==> src/rtl/accel_pkg.sv <==
// Shared accelerator front-end types: host/instruction widths and packer state encoding.
package accel_pkg;

    localparam int unsigned ACC_HOST_W     = 32;
    localparam int unsigned ACC_INSTR_W    = 64;
    localparam int unsigned ACC_FIFO_DEPTH = 4;

    typedef logic [ACC_INSTR_W-1:0] instr_t;

    // Packer phase: waiting for the low word, or holding it for the high word.
    typedef enum logic {
        PK_LOW  = 1'b0,
        PK_HIGH = 1'b1
    } pack_state_e;

endpackage : accel_pkg

==> src/rtl/instr_sync_fifo.sv <==
// Synchronous show-ahead FIFO: head is visible while non-empty, with a sync clear.
module instr_sync_fifo #(
    parameter  int unsigned WIDTH = 64,
    parameter  int unsigned DEPTH = 4,
    localparam int unsigned PTR_W = $clog2(DEPTH),
    localparam int unsigned CNT_W = $clog2(DEPTH + 1)
) (
    input  logic             clk,
    input  logic             rst,
    input  logic             clear_i,
    input  logic             push_i,
    input  logic [WIDTH-1:0] push_data_i,
    input  logic             pop_i,
    output logic [WIDTH-1:0] head_o,
    output logic             full_o,
    output logic             empty_o,
    output logic [CNT_W-1:0] count_o
);

    logic [WIDTH-1:0] mem_q [DEPTH];
    logic [PTR_W-1:0] wr_q, wr_d;
    logic [PTR_W-1:0] rd_q, rd_d;
    logic [CNT_W-1:0] cnt_q, cnt_d;
    logic             push_ok;
    logic             pop_ok;

    assign full_o  = (cnt_q == CNT_W'(DEPTH));
    assign empty_o = (cnt_q == '0);
    assign count_o = cnt_q;
    assign head_o  = empty_o ? '0 : mem_q[rd_q];

    // Clear discards any push in the same cycle; a pop is simply absorbed by the clear.
    assign push_ok = push_i && !full_o && !clear_i;
    assign pop_ok  = pop_i && !empty_o && !clear_i;

    always_comb begin
        wr_d  = wr_q;
        rd_d  = rd_q;
        cnt_d = cnt_q;
        if (clear_i) begin
            wr_d  = '0;
            rd_d  = '0;
            cnt_d = '0;
        end else begin
            if (push_ok) begin
                wr_d = wr_q + PTR_W'(1);
            end
            if (pop_ok) begin
                rd_d = rd_q + PTR_W'(1);
            end
            case ({push_ok, pop_ok})
                2'b10:   cnt_d = cnt_q + CNT_W'(1);
                2'b01:   cnt_d = cnt_q - CNT_W'(1);
                default: cnt_d = cnt_q;
            endcase
        end
    end

    always_ff @(posedge clk or negedge rst) begin
        if (!rst) begin
            wr_q  <= '0;
            rd_q  <= '0;
            cnt_q <= '0;
        end else begin
            wr_q  <= wr_d;
            rd_q  <= rd_d;
            cnt_q <= cnt_d;
        end
    end

    // Storage needs no reset: the head is masked to zero whenever the FIFO is empty.
    always_ff @(posedge clk) begin
        if (push_ok) begin
            mem_q[wr_q] <= push_data_i;
        end
    end

endmodule : instr_sync_fifo

==> src/rtl/instr_stream_packer.sv <==
// Packs pairs of 32-bit host words (low first) into 64-bit instructions and queues them
// towards the accelerator input, honouring its buffer_full backpressure.
module instr_stream_packer
    import accel_pkg::*;
#(
    parameter  int unsigned HOST_W     = ACC_HOST_W,
    parameter  int unsigned INSTR_W    = ACC_INSTR_W,
    parameter  int unsigned FIFO_DEPTH = ACC_FIFO_DEPTH,
    localparam int unsigned CNT_W      = $clog2(FIFO_DEPTH + 1)
) (
    input  logic               clk,
    input  logic               rst,
    input  logic [HOST_W-1:0]  host_data,
    input  logic               host_valid,
    output logic               host_ready,
    input  logic               flush,
    input  logic               acc_buffer_full,
    output logic [INSTR_W-1:0] instr_out,
    output logic               instr_valid,
    output logic [CNT_W-1:0]   fill_level,
    output logic               half_pending
);

    if (INSTR_W != 2 * HOST_W) begin : g_bad_width
        $error("instr_stream_packer: INSTR_W must equal 2*HOST_W");
    end

    pack_state_e        state_q, state_d;
    logic [HOST_W-1:0]  low_q, low_d;
    logic               host_accept;
    logic               fifo_push;
    logic               fifo_pop;
    logic               fifo_full;
    logic               fifo_empty;
    logic [INSTR_W-1:0] push_data;

    assign host_ready   = !fifo_full && !flush;
    assign host_accept  = host_valid && host_ready;
    assign push_data    = {host_data, low_q};
    assign half_pending = (state_q == PK_HIGH);
    assign instr_valid  = !fifo_empty;
    assign fifo_pop     = instr_valid && !acc_buffer_full;

    // Pack phase: first word parks in low_q, second word completes and pushes the pair.
    always_comb begin
        state_d   = state_q;
        low_d     = low_q;
        fifo_push = 1'b0;
        if (flush) begin
            state_d = PK_LOW;
        end else if (host_accept) begin
            case (state_q)
                PK_LOW: begin
                    low_d   = host_data;
                    state_d = PK_HIGH;
                end
                PK_HIGH: begin
                    fifo_push = 1'b1;
                    state_d   = PK_LOW;
                end
                default: state_d = PK_LOW;
            endcase
        end
    end

    always_ff @(posedge clk or negedge rst) begin
        if (!rst) begin
            state_q <= PK_LOW;
            low_q   <= '0;
        end else begin
            state_q <= state_d;
            low_q   <= low_d;
        end
    end

    instr_sync_fifo #(
        .WIDTH (INSTR_W),
        .DEPTH (FIFO_DEPTH)
    ) u_fifo (
        .clk         (clk),
        .rst         (rst),
        .clear_i     (flush),
        .push_i      (fifo_push),
        .push_data_i (push_data),
        .pop_i       (fifo_pop),
        .head_o      (instr_out),
        .full_o      (fifo_full),
        .empty_o     (fifo_empty),
        .count_o     (fill_level)
    );

endmodule : instr_stream_packer
==> config.mk <==
export PLATFORM = ihp-sg13g2
export DESIGN_NAME = instr_stream_packer
export DESIGN_NICKNAME = d
export VERILOG_FILES = /design/src/rtl/accel_pkg.sv /design/src/rtl/instr_sync_fifo.sv /design/src/rtl/instr_stream_packer.sv
export SDC_FILE = /design/constraint.sdc
export NUM_CORES = 1
export LEC_CHECK = 0
export BUFFER_PORTS_ARGS = -buffer_cell sg13g2_buf_2
export CORE_MARGIN = 20
export CORE_UTILIZATION = 59
export CTS_BUF_LIST = sg13g2_buf_16
export DETAILED_ROUTE_END_ITERATION = 12
export GPL_ROUTABILITY_DRIVEN = 1
export GPL_TIMING_DRIVEN = 0
export PLACE_DENSITY_LB_ADDON = 0.3
export SYNTH_ARGS = -nofsm -noshare
export SYNTH_HDL_FRONTEND = slang
export SYNTH_HIERARCHICAL = 1
export SYNTH_SLANG_ARGS = --single-unit
==> constraint.sdc <==
create_clock -name clk -period 2.1 [get_ports clk]
set_input_delay 0.21 -clock clk [delete_from_list [all_inputs] [get_ports clk]]
set_output_delay 0.21 -clock clk [all_outputs]
set_load 0.05 [all_outputs]
Word level (Yosys, flattened, before mapping):

Memories as Yosys holds them, arrays and structs flattened.
Cells that the tools add are included.

* flip-flop bits (word level): 40
* memory bits (writable): 256
* input bits: 37
* output and inout bits: 70
* memories: 1

Memories
* u_fifo.mem_q: words 4, width 64, read ports 1, clocked after Yosys merged registers in 0, wr ports 1, RTL line instr_sync_fifo.sv:20 `logic [WIDTH-1:0] mem_q [DEPTH];`

* $add $sub $neg: 4
* equal/unequal tests: 3
* mux-type cells: 15
* bitwise gates (word level): 2
* reduce and logical (&&, ||, !) cells: 17

Operators with widths (number)
* $mux 64: 1
* $mux 2: 4
* $logic_and 1x1->1: 7
* $mux 1: 7
* $pmux 3 s2: 1
* $reduce_bool 2->1: 3
* $add 2x1->2 const B: 2
* $logic_not 1->1: 4
* $add 3x1->3 const B: 1
* $eq 3x3->1 const B: 1
* $logic_not 3->1: 1
* $mux 3: 1
* $reduce_and 3->1: 1
* $reduce_bool 3->1: 1
* $sub 3x1->3 const B: 1
* $eq 2x1->1 const B: 1
* $eq 2x2->1 const B: 1
* $not 1->1: 2
* $pmux 1 s2: 1

Logic depth before layout (Yosys ltp):

Gate-level depths: netlist of run 1.

* depth after elaboration: 11
* depth in mapped cells: 13
* gate-level depth less buffers: 8

Cells and area by module:

The synthesis of run 1 kept the hierarchy.

By module, submodules not included
* instr_sync_fifo: times used 1, cells each 750, area each 22084.9 µm², seq. area each 12884.1 µm²
* instr_stream_packer: times used 1, cells each 77, area each 2362.3 µm², seq. area each 1616.6 µm²

Worst setup path before layout of run 1:

Ideal clock, no wire load.

* path type: register to register
* from: reg u_fifo.cnt_q[0], in the netlist u_fifo/count_o[0]
* to: mem u_fifo.mem_q[3][10]
* setup time: 0.118 ns
* data arrival time: 1.765 ns
* setup slack: 0.217 ns
* cell stages (with the launch flop): 13
* period minus slack after synthesis: 1.883 ns
* cells stage by stage: dfrbpq_1 buf_16 nor2_2 and2_1 nor2_2 and3_1 buf_8 inv_4 a21oi_2 nand4_1 buf_8 buf_16 mux2_1

* word-level cells in the longest chain between the ends: 10

RTL lines
* start: declaration: RTL line instr_sync_fifo.sv:23 `logic [CNT_W-1:0] cnt_q, cnt_d;`
* start signal: assignment: RTL line instr_sync_fifo.sv:67 `cnt_q <= cnt_d;`
* $eq 3x3->1: RTL line instr_sync_fifo.sv:27 `assign full_o = (cnt_q == CNT_W'(DEPTH));`
* net fifo_full: RTL line instr_stream_packer.sv:33 `logic fifo_full;`
* $logic_not 1->1: RTL line instr_stream_packer.sv:37 `assign host_ready = !fifo_full && !flush;`
* $logic_and 1x1->1: RTL line instr_stream_packer.sv:37
* net host_ready: RTL line instr_stream_packer.sv:15 `output logic host_ready,`
* $logic_and 1x1->1: RTL line instr_stream_packer.sv:38 `assign host_accept = host_valid && host_ready;`
* $mux 1: RTL line instr_stream_packer.sv:51 `end else if (host_accept) begin`
* $mux 1: RTL line instr_stream_packer.sv:49 `if (flush) begin`
* net fifo_push: RTL line instr_stream_packer.sv:31 `logic fifo_push;`
* $logic_and 1x1->1 (2 in a row): RTL line instr_sync_fifo.sv:33 `assign push_ok = push_i && !full_o && !clear_i;`
* $mux 1: RTL line instr_sync_fifo.sv:73 `if (push_ok) begin`
* $mux 1 (not written as such): RTL line instr_sync_fifo.sv:74 `mem_q[wr_q] <= push_data_i;`
* end: declaration: RTL line instr_sync_fifo.sv:20

The timed path passes the listed nets, and every way through them passes these cells.

Worst setup path after layout of run 1:

* from: reg u_fifo.cnt_q[0], in the netlist u_fifo/count_o[0]
* to: mem u_fifo.mem_q[3][4]

* word-level cells in the longest chain between the ends: 10

RTL lines (RTL line)
* $eq 3x3->1: instr_sync_fifo.sv:27
* net fifo_full: instr_stream_packer.sv:33
* $logic_not 1->1: instr_stream_packer.sv:37
* $logic_and 1x1->1: instr_stream_packer.sv:37
* $logic_and 1x1->1: instr_stream_packer.sv:38
* $mux 1: instr_stream_packer.sv:51
* $mux 1: instr_stream_packer.sv:49
* net fifo_push: instr_stream_packer.sv:31
* $logic_and 1x1->1 (2 in a row): instr_sync_fifo.sv:33
* $mux 1: instr_sync_fifo.sv:73
* $mux 1 (not written as such): instr_sync_fifo.sv:74

The timed path passes the listed nets, and every way through them passes these cells.

==> metrics.csv, run 1 <==
stage;metric;value;unit
flow_run;drv_cap;0;
clocking;clock_latency;0.26;ns
clocking;clock-sinks;296;
logic_synthesis;synth_top_area_cell;dfrbpq_1;
setup_path;ff2ff_path_depth;15;
sta;tightest_slew;0.4525;ns
floorplan;core.rowCount;53;
drt;drt-total-wl;43350;µm
clocking;cts_tree;built;
floorplan;start_util;60.10;%
placed_design;placed_area;27700;µm²
setup_path;critical_path_class;flip-flop to flip-flop;
logic_synthesis;syn_avg_cell_area;29.56;µm²
setup_path;critical_path.endpoint_type;flip-flop;
setup_path;r2r_end;u_fifo/mem_q[3][4]$_DFFE_PP_;
setup_path;endpoint;u_fifo/mem_q[3][4]$_DFFE_PP_;
sta;rsz0062_at_grt;no;
placed_design;gp_congestion;0.4980;
setup_path;worstPathRequired;2.24;ns
finish;diodes;0;
pwr;leakagePower;906.9;nW
grt;grt_first_pass_wirelength;65080;µm
logic_synthesis;synth-seq-area-share;59.31;%
clocking;root_buffer;buf_16;
setup_path;critPathLaunch;u_fifo/count_o[0]$_DFFE_PN0P_;
finish;area_growth_syn_to_layout;23.21;%
drt;first_pass_iters;4;
logic_synthesis;synth_cells;827;
sta;fin_crit;2.000;ns
logic_synthesis;ys_top_cells_by_area;dfrbpq_1 (59%), mux2_1 (21%), mux4_1 (10%), nor2b_1 (2.4%), buf_8 (2.2%);
clocking;path_clk_slew;0.02;ns
logic_synthesis;synth_ff_type;dfrbpq_1;
clocking;ctsHtreeMaxLevel;3;
logic_synthesis;synth_common_cells;dfrbpq_1 (296), mux2_1 (284), nor2b_1 (66), mux4_1 (64), buf_8 (23);
floorplan;nWellTaps;0;
drt;num_vias;7543;
drt;routedWlPerCell;33.37;µm
sta;skew;0.004627;ns
floorplan;fp.coreArea;40680;µm²
grt;grt_pass1_vias;8467;
floorplan;pin_count;107;
pwr;vdd_ir_drop_max;0.01225;V
placed_design;dp.cells;1249;
logic_synthesis;synth.most_common_cell;dfrbpq_1;
finish;fin_nets;1335;
sta;setup_violations;0;
logic_synthesis;synth_top_area_share;59.31;%
drt;via_per_inst;5.807;
finish;drive_gt1_share;19.32;%
placed_design;hpwl;32790;µm
grt;grt_max_degree;9;
clocking;cts_buffer_depth;3;
finish;final-instance-count-excl-fill;1299;
status;status;complete, no violations;
sta;hold_violations;0;
finish;design_area;30120;µm²
drt;drc;0;
hold_path;hp-class;input pin to flip-flop;
logic_synthesis;synth_cell_types;32;
placed_design;port_buffers;106;
floorplan;die_area;59320;µm²
logic_synthesis;yosys_warnings;4;
clocking;numCtsBuffers;46;
logic_synthesis;ys_seq_elements;296;
grt;grtUsageTotal;9.738;%
pwr;p_per_area;500.0;nW/µm²
floorplan;fp.dieW;243.6;µm
sta;drv_fanout;0;
clocking;ctsHoldBuffers;0;
sta;max-slew-margin-rel;81.95;%
setup_path;rr_startpoint;u_fifo/count_o[0]$_DFFE_PN0P_;
sta;finalCritPeriodShare;95.23;%
setup_path;rrSetupSlack;0.10;ns
setup_path;arrival;2.14;ns
setup_path;worst-path-max-fanout;8;
drt;first_iter_violations;300;
logic_synthesis;synthesis.area;24450;µm²
sta;maxSlewViolCount;0;
grt;grt.overflow.total;0;
sta;fmax;500.0;MHz
sta;tns;0;ns
setup_path;critPathLaunchType;flip-flop;
grt;antenna_found_initial;0;
floorplan;die-height;243.6;µm
drt;ant_nets;0;
-- cells by family after synthesis --
kind of cell | count (synthesis) | share of synthesized area, %
AOI/OAI and AO/OA | 8 | 0.3191
and+or+nand+nor | 102 | 3.882
DFF | 296 | 59.31
muxes | 352 | 31.38
other | 1 | 0.02969
xor gates and xnor gates | 4 | 0.2375
buffers and inverters | 64 | 4.839
-- per-stage QoR --
| stage | total power [mW] | hold slack [ns] | worst slack [ns] | util (%) |
|---|---|---|---|---|
| after floorplan | 9.785 | 0.2659 | 0.2168 | - |
| after global placement | 9.993 | 0.3081 | 0.4454 | 67.01 |
| after detailed placement | 10.05 | 0.3095 | -0.4956 | 68.10 |
| after CTS | 15.07 | 0.06687 | 0.002155 | 73.87 |
| after global routing | 15.41 | 0.05556 | 0.005666 | 74.05 |
| final | 15.06 | 0.08987 | 0.1002 | 74.05 |
-- where the power goes --
group          switching (mW)  internal [mW]
logic                   0.294          0.885
registers               0.293           8.54
clock network            1.66           3.39
total                    2.24           12.8
-- worst max-delay path, stage by stage (launching register included) --
cell and delay, ns:
dfrbpq_2 0.22, buf_16 0.08, buf_4 0.11, nor2_2 0.06, and2_1 0.11, nor2_2 0.07, and3_1 0.15, buf_8 0.09
inv_4 0.03, a21oi_2 0.11, nand4_1 0.19, buf_8 0.14, buf_8 0.11, buf_16 0.09, buf_2 0.15, mux2_1 0.17
-- cell usage in the layout (no fill, tap or decap), drive strengths merged, types with 2 or more instances in the layout --
cell and instances:
dfrbpq 296, mux2 288, buf 277, tiehi 256
nor2b 66, mux4 64, nor2 10, nand3b 4
nand3 4, nand2 4, o21ai 4, inv 4
a21oi 4, and3 3, xnor2 3, nand2b 3
and2 2, nor3 2
-- worst min-delay path by stage --
stage                                        from                       endpoint  slack (ns)  cells past startpoint
CTS                                         flush       half_pending$_DFFE_PN0P_        0.07                      2
finish                                      flush       half_pending$_DFFE_PN0P_        0.09                      2
detailed placement  u_fifo/mem_q[0][60]$_DFFE_PP_  u_fifo/mem_q[0][60]$_DFFE_PP_        0.31                      1
global route                                flush       half_pending$_DFFE_PN0P_        0.06                      2
global placement    u_fifo/mem_q[2][29]$_DFFE_PP_  u_fifo/mem_q[2][29]$_DFFE_PP_        0.31                      1
floorplan                                   flush       half_pending$_DFFE_PN0P_        0.27                      1
-- registers in the layout, summed over array words and instances (netlist names) --
signal and cells:
low_q 32, u_fifo/mem_q 256, half_pending 1, u_fifo/count_o 3
u_fifo/rd_q 2, u_fifo/wr_q 2
-- layer usage --
metal / track usage [%] / wire, µm
Metal2: 24.31 / 23920
Metal3: 15.45 / 18960
Metal4: 0.1263 / 477
Metal5: 0 / 0
-- cell type report --
| type | count | area, µm² |
|---|---|---|
| multi-input combinational | 466 | 8756 |
| fill | 1574 | 10560 |
| inverter | 4 | 27.22 |
| buffer | 60 | 1158 |
| clock buffer | 49 | 2223 |
| timing repair buffer | 168 | 1597 |
| sequential | 296 | 14500 |
| tie | 256 | 1858 |
-- what timing repair did --
item | CTS | global route
pin swaps | 1 | 1
resized for setup | 47 | 15
setup buffers | 1 | 0
setup endpoints to repair | 278 | 223
No activity file was read; power rests on OpenSTA's default activity.
==> run 2, diff against run 1 <==
Settings changed: CORE_UTILIZATION 59 to 55.
==> metrics.csv, run 2 (synthesized netlist as in run 1, its figures left out) <==
stage;metric;value;unit
status;status;complete, no violations;
finish;num-fill-cells;1783;
drt;drc;0;
sta;fmax;502.3;MHz
placed_design;placed_area;27700;µm²
drt;wl_metal3;19600;µm
finish;layout_commonest_cell;dfrbpq_1;
finish;multi_input_comb_area;8756;µm²
clocking;path_clk_slew;0.02;ns
pwr;leakagePower;1102;nW
drt;wl_metal4;400;µm
finish;fin_nets;1336;
grt;grt_first_pass_wirelength;65450;µm
setup_path;worstPathRequired;1.89;ns
finish;diodes;0;
sta;hold_violations;0;
finish;area_growth_syn_to_layout;23.36;%
clocking;ctsHtreeMaxLevel;3;
floorplan;fp.dieW;250.8;µm
grt;grt.overflow.total;0;
clocking;clock-sinks;296;
sta;tightest_slew;0.4442;ns
floorplan;nWellTaps;0;
grt;grt_max_degree;9;
placed_design;dp.cells;1249;
pwr;intPower;12.82;mW
pwr;p_comb_share;7.8;%
placed_design;dp_slack;-0.4813;ns
clocking;ctsHoldBuffers;0;
pwr;switching_share;15.01;%
flow_run;drv_cap;0;
drt;routedWlPerCell;33.36;µm
floorplan;die-height;250.8;µm
sta;setup_ws;0.1093;ns
floorplan;start_util;55.93;%
drt;wl_metal2;23370;µm
floorplan;fp.coreArea;43710;µm²
drt;drt-total-wl;43360;µm
drt;via_per_inst;5.828;
finish;largest_reg_flops;256;
pwr;power.switching;2.264;mW
grt;grtUsageTotal;9.200;%
finish;regArea;14500;µm²
finish;design_area;30160;µm²
setup_path;worst-path-max-fanout;8;
floorplan;pin_count;107;
placed_design;gp_congestion;0.4905;
clocking;cts_tree;built;
sta;maxSlewViolCount;0;
sta;finalCritPeriodShare;94.80;%
setup_path;arrival;1.78;ns
pwr;vdd_ir_drop_max;0.004890;V
finish;regMostFlops;u_fifo/mem_q;
sta;fin_crit;1.991;ns
sta;skew;0.007942;ns
clocking;clock_latency;0.26;ns
drt;num_vias;7576;
setup_path;critical_path.endpoint_type;output port;
pwr;power.share.clock;33.5;%
finish;drive_gt1_share;19.31;%
setup_path;critPathLaunchType;flip-flop;
sta;drv_fanout;0;
pwr;seq_power_share;58.6;%
sta;max-slew-margin-rel;82.28;%
setup_path;critical_path_class;flip-flop to output port;
clocking;root_buffer;buf_16;
grt;grt_pass1_vias;8616;
pwr;p_per_area;500.1;nW/µm²
finish;final_cell_mix;dfrbpq_1 (295), mux2_1 (284), tiehi (256);
clocking;numCtsBuffers;46;
clocking;cts_buffer_depth;3;
drt;ant_nets;0;
sta;rsz0062_at_grt;no;
sta;tns;0;ns
placed_design;port_buffers;106;
finish;final-instance-count-excl-fill;1300;
floorplan;die_area;62920;µm²
hold_path;hp-class;input pin to flip-flop;
drt;first_pass_iters;4;
drt;first_iter_violations;327;
sta;setup_violations;0;
placed_design;hpwl;32830;µm
floorplan;core.rowCount;55;
grt;antenna_found_initial;0;
## run 2: cell count changes in the layout (fill, tap and decap cells not counted), sizes merged
cell	delta
buf	+1
## run 2: final cells by class
class / instances / share of cell area, %
plain buffers: 60 / 3.845
clock buffers: 49 / 7.370
inverters: 4 / 0.09025
multi-input cells: 466 / 29.04
flip-flops and latches: 296 / 48.09
tie cells: 256 / 6.161
repair buffers: 169 / 5.409
## run 2: worst paths after layout
path | start | endpoint | slack, ns | depth (start not counted)
worst max-delay path | u_fifo/rd_q[0]$_DFFE_PN0P_ | instr_out[36] | 0.11 | 8
worst max register to register | u_fifo/count_o[0]$_DFFE_PN0P_ | u_fifo/mem_q[1][43]$_DFFE_PP_ | 0.12 | 16
min in group asynchronous | rst | low_q[0]$_DFFE_PN0P_ | 0.44 | 2
worst min register to register | u_fifo/mem_q[2][49]$_DFFE_PP_ | u_fifo/mem_q[2][49]$_DFFE_PP_ | 0.31 | 1
max in group asynchronous | rst | low_q[23]$_DFFE_PN0P_ | 1.08 | 4
worst min-delay path | flush | half_pending$_DFFE_PN0P_ | 0.10 | 2
## run 2: worst max-delay path, cell delays in order (launching register included)
cell and delay (ns):
dfrbpq_1 0.16, buf_1 0.10, buf_4 0.13, buf_2 0.19
buf_4 0.18, buf_2 0.23, mux4_1 0.30, nor2b_1 0.08
buf_2 0.14
## run 2: through the flow
stage / hold WS (ns) / util [%] / power [mW]
2_1_floorplan: 0.2659 / - / 9.785
4_1_cts: 0.07291 / 68.71 / 15.10
3_3_place_gp: 0.3081 / 62.37 / 10.00
6_report: 0.1018 / 69.00 / 15.08
3_5_place_dp: 0.3102 / 63.38 / 10.06
5_1_grt: 0.07547 / 69.00 / 15.43
## run 2: repair_timing
action | in CTS | in global routing
setup endpoints to repair | 276 | 223
gates resized for setup | 42 | 26
setup buffers | 1 | 1
pin swaps | 1 | 3
## run 2: routing by layer
metal   global-route usage [%]  up-vias  share of wire, %
Metal5                       0        -                 0
Metal4                       0        0              0.92
Metal3                   15.11       63                45
Metal1                       -     4013                 -
Metal2                   22.42     3500                54
## run 2: power by group through the flow
stage | combinational [mW] | clock (mW) | sequential [mW]
global route | 1.26 | 5.27 | 8.89
finish | 1.18 | 5.06 | 8.84
CTS | 1.18 | 5.09 | 8.84
floorplan | 1.01 | 0 | 8.78
detailed placement | 1.16 | 0 | 8.90
global placement | 1.13 | 0 | 8.87
==> run 3, diff against run 2 <==
Settings changed: CTS_BUF_LIST sg13g2_buf_16 to not set.
==> metrics.csv, run 3 (synthesized netlist as in run 1, its figures left out) <==
stage;metric;value;unit
status;status;complete, no violations;
sta;finalCritPeriodShare;94.28;%
drt;via_per_inst;5.848;
finish;final_cell_mix;dfrbpq_1 (295), mux2_1 (284), tiehi (256);
hold_path;hp-start;flush;
clocking;cts_buffer_depth;3;
finish;final-instance-count-excl-fill;1299;
clocking;root_buffer;buf_8;
drt;highest_layer;Metal4;
finish;diodes;0;
floorplan;core.rowCount;55;
setup_path;critical_path_class;flip-flop to flip-flop;
finish;fin_nets;1335;
setup_path;crit_family;buffers and inverters;
clocking;ctsHtreeMaxLevel;3;
drt;first_pass_iters;5;
sta;skew;0.007007;ns
setup_path;cpMostUsedCell;buf_8;
sta;fmax;505.1;MHz
drt;wl_metal4;380;µm
finish;largest_reg_flops;256;
finish;design_area;30000;µm²
sta;tightest_slew;0.4606;ns
finish;drive_gt1_share;19.48;%
setup_path;crit_buf_inv;9;
setup_path;ff2ff_path_depth;16;
setup_path;critPathLaunchType;flip-flop;
clocking;cts_tree;built;
drt;drt-total-wl;43310;µm
floorplan;nWellTaps;0;
drt;routedWlPerCell;33.34;µm
setup_path;worstPathRequired;2.29;ns
floorplan;fp.coreArea;43710;µm²
hold_path;whs_endpoint;half_pending$_DFFE_PN0P_;
hold_path;hp-class;input pin to flip-flop;
grt;grtUsageTotal;9.205;%
drt;drc;0;
floorplan;die_area;62920;µm²
clocking;numCtsBuffers;46;
drt;wl_metal2;23310;µm
drt;num_vias;7597;
placed_design;hpwl;32830;µm
placed_design;gp_congestion;0.4905;
drt;wl_metal3;19620;µm
sta;max-slew-margin-rel;81.63;%
setup_path;rrSetupSlack;0.12;ns
hold_path;holdPathStages;2;
setup_path;worst-path-max-fanout;8;
setup_path;rr_startpoint;u_fifo/count_o[0]$_DFFE_PN0P_;
grt;grt.overflow.total;0;
setup_path;cp_cell_sequence;buf_16 -> buf_2 -> nor2_2 -> and2_1 -> nor2_2 -> and3_1 -> buf_8 -> inv_4 -> a21oi_2 -> nand3_1 -> buf_1 -> buf_8 -> buf_4 -> buf_8 -> buf_4 -> mux2_1;
grt;grt_max_degree;9;
grt;grt_pass1_vias;8626;
sta;drv_fanout;0;
clocking;clock_latency;0.31;ns
sta;whs;0.05271;ns
pwr;p_total;14.71;mW
placed_design;placed_area;27700;µm²
setup_path;arrival;2.17;ns
floorplan;fp.dieW;250.8;µm
flow_run;drv_cap;0;
sta;setup_violations;0;
drt;first_iter_violations;342;
sta;rsz0062_at_grt;no;
pwr;p_per_area;490.4;nW/µm²
floorplan;start_util;55.93;%
sta;fin_crit;1.980;ns
sta;maxSlewViolCount;0;
sta;setup_ws;0.1202;ns
clocking;clock-sinks;296;
placed_design;port_buffers;106;
finish;utilization;68.64;%
finish;regMostFlops;u_fifo/mem_q;
setup_path;critical_path.endpoint_type;flip-flop;
sta;hold_violations;0;
pwr;vdd_ir_drop_max;0.008023;V
setup_path;crit_slowest_cell;dfrbpq_2;
setup_path;r2r_end;u_fifo/mem_q[1][43]$_DFFE_PP_;
grt;grt_first_pass_wirelength;65400;µm
grt;antenna_found_initial;0;
clocking;path_clk_slew;0.03;ns
floorplan;die-height;250.8;µm
placed_design;dp_slack;-0.4813;ns
setup_path;max_stage_delay;0.21;ns
sta;tns;0;ns
floorplan;pin_count;107;
finish;layout_commonest_cell;dfrbpq_1;
pwr;leakagePower;1106;nW
placed_design;dp.cells;1249;
finish;area_growth_syn_to_layout;22.72;%
drt;ant_nets;0;
## run 3: worst max-delay path by stage
stage                                  start                             to  slack [ns]  cells after the start
4_1_cts        u_fifo/count_o[0]$_DFFE_PN0P_                  instr_out[12]      0.0006                      9
6_report       u_fifo/count_o[0]$_DFFE_PN0P_  u_fifo/mem_q[1][43]$_DFFE_PP_        0.12                     16
3_3_place_gp   u_fifo/count_o[0]$_DFFE_PN0P_  u_fifo/mem_q[1][36]$_DFFE_PP_        0.45                     13
5_1_grt        u_fifo/count_o[0]$_DFFE_PN0P_  u_fifo/mem_q[1][41]$_DFFE_PP_       0.003                     16
2_1_floorplan  u_fifo/count_o[0]$_DFFE_PN0P_  u_fifo/mem_q[3][10]$_DFFE_PP_        0.22                     12
3_5_place_dp   u_fifo/count_o[0]$_DFFE_PN0P_  u_fifo/mem_q[3][42]$_DFFE_PP_       -0.48                     15
## run 3: repair_timing
action / CTS / global route
resized for setup: 43 / 35
setup buffers: 1 / 0
setup endpoints to repair: 272 / 232
pin swaps: 1 / 3
hold buffers: 0 / 0
## run 3: metal layers
layer | track usage (%) | up-vias
Metal4 | 0.06977 | 0
Metal3 | 15.17 | 65
Metal5 | 0 | -
Metal1 | - | 4016
Metal2 | 22.30 | 3516
## run 3: final cells by class
| type | instances | area, µm² |
|---|---|---|
| clock buffers | 49 | 2027 |
| plain buffers | 60 | 1161 |
| tie cells | 256 | 1858 |
| fillers | 1799 | 13710 |
| multi-input cells | 466 | 8756 |
| flip-flops and latches | 296 | 14500 |
| inverters | 4 | 27.22 |
| repair buffers | 168 | 1669 |
## run 3: power by group
| part | internal [mW] | switching (mW) | total (mW) |
|---|---|---|---|
| sequential | 8.54 | 0.298 | 8.83 |
| clock | 3.07 | 1.62 | 4.70 |
| combinational | 0.885 | 0.297 | 1.18 |
## run 3: worst register-to-register path: cells and delay by family, from the launching register on
| kind | cells | stage delay [ns] |
|---|---|---|
| buffers and inverters | 9 | 0.87 |
| and+or+nand+nor | 5 | 0.52 |
| DFF | 1 | 0.21 |
| muxes | 1 | 0.15 |
| AOI/OAI and AO/OA | 1 | 0.11 |
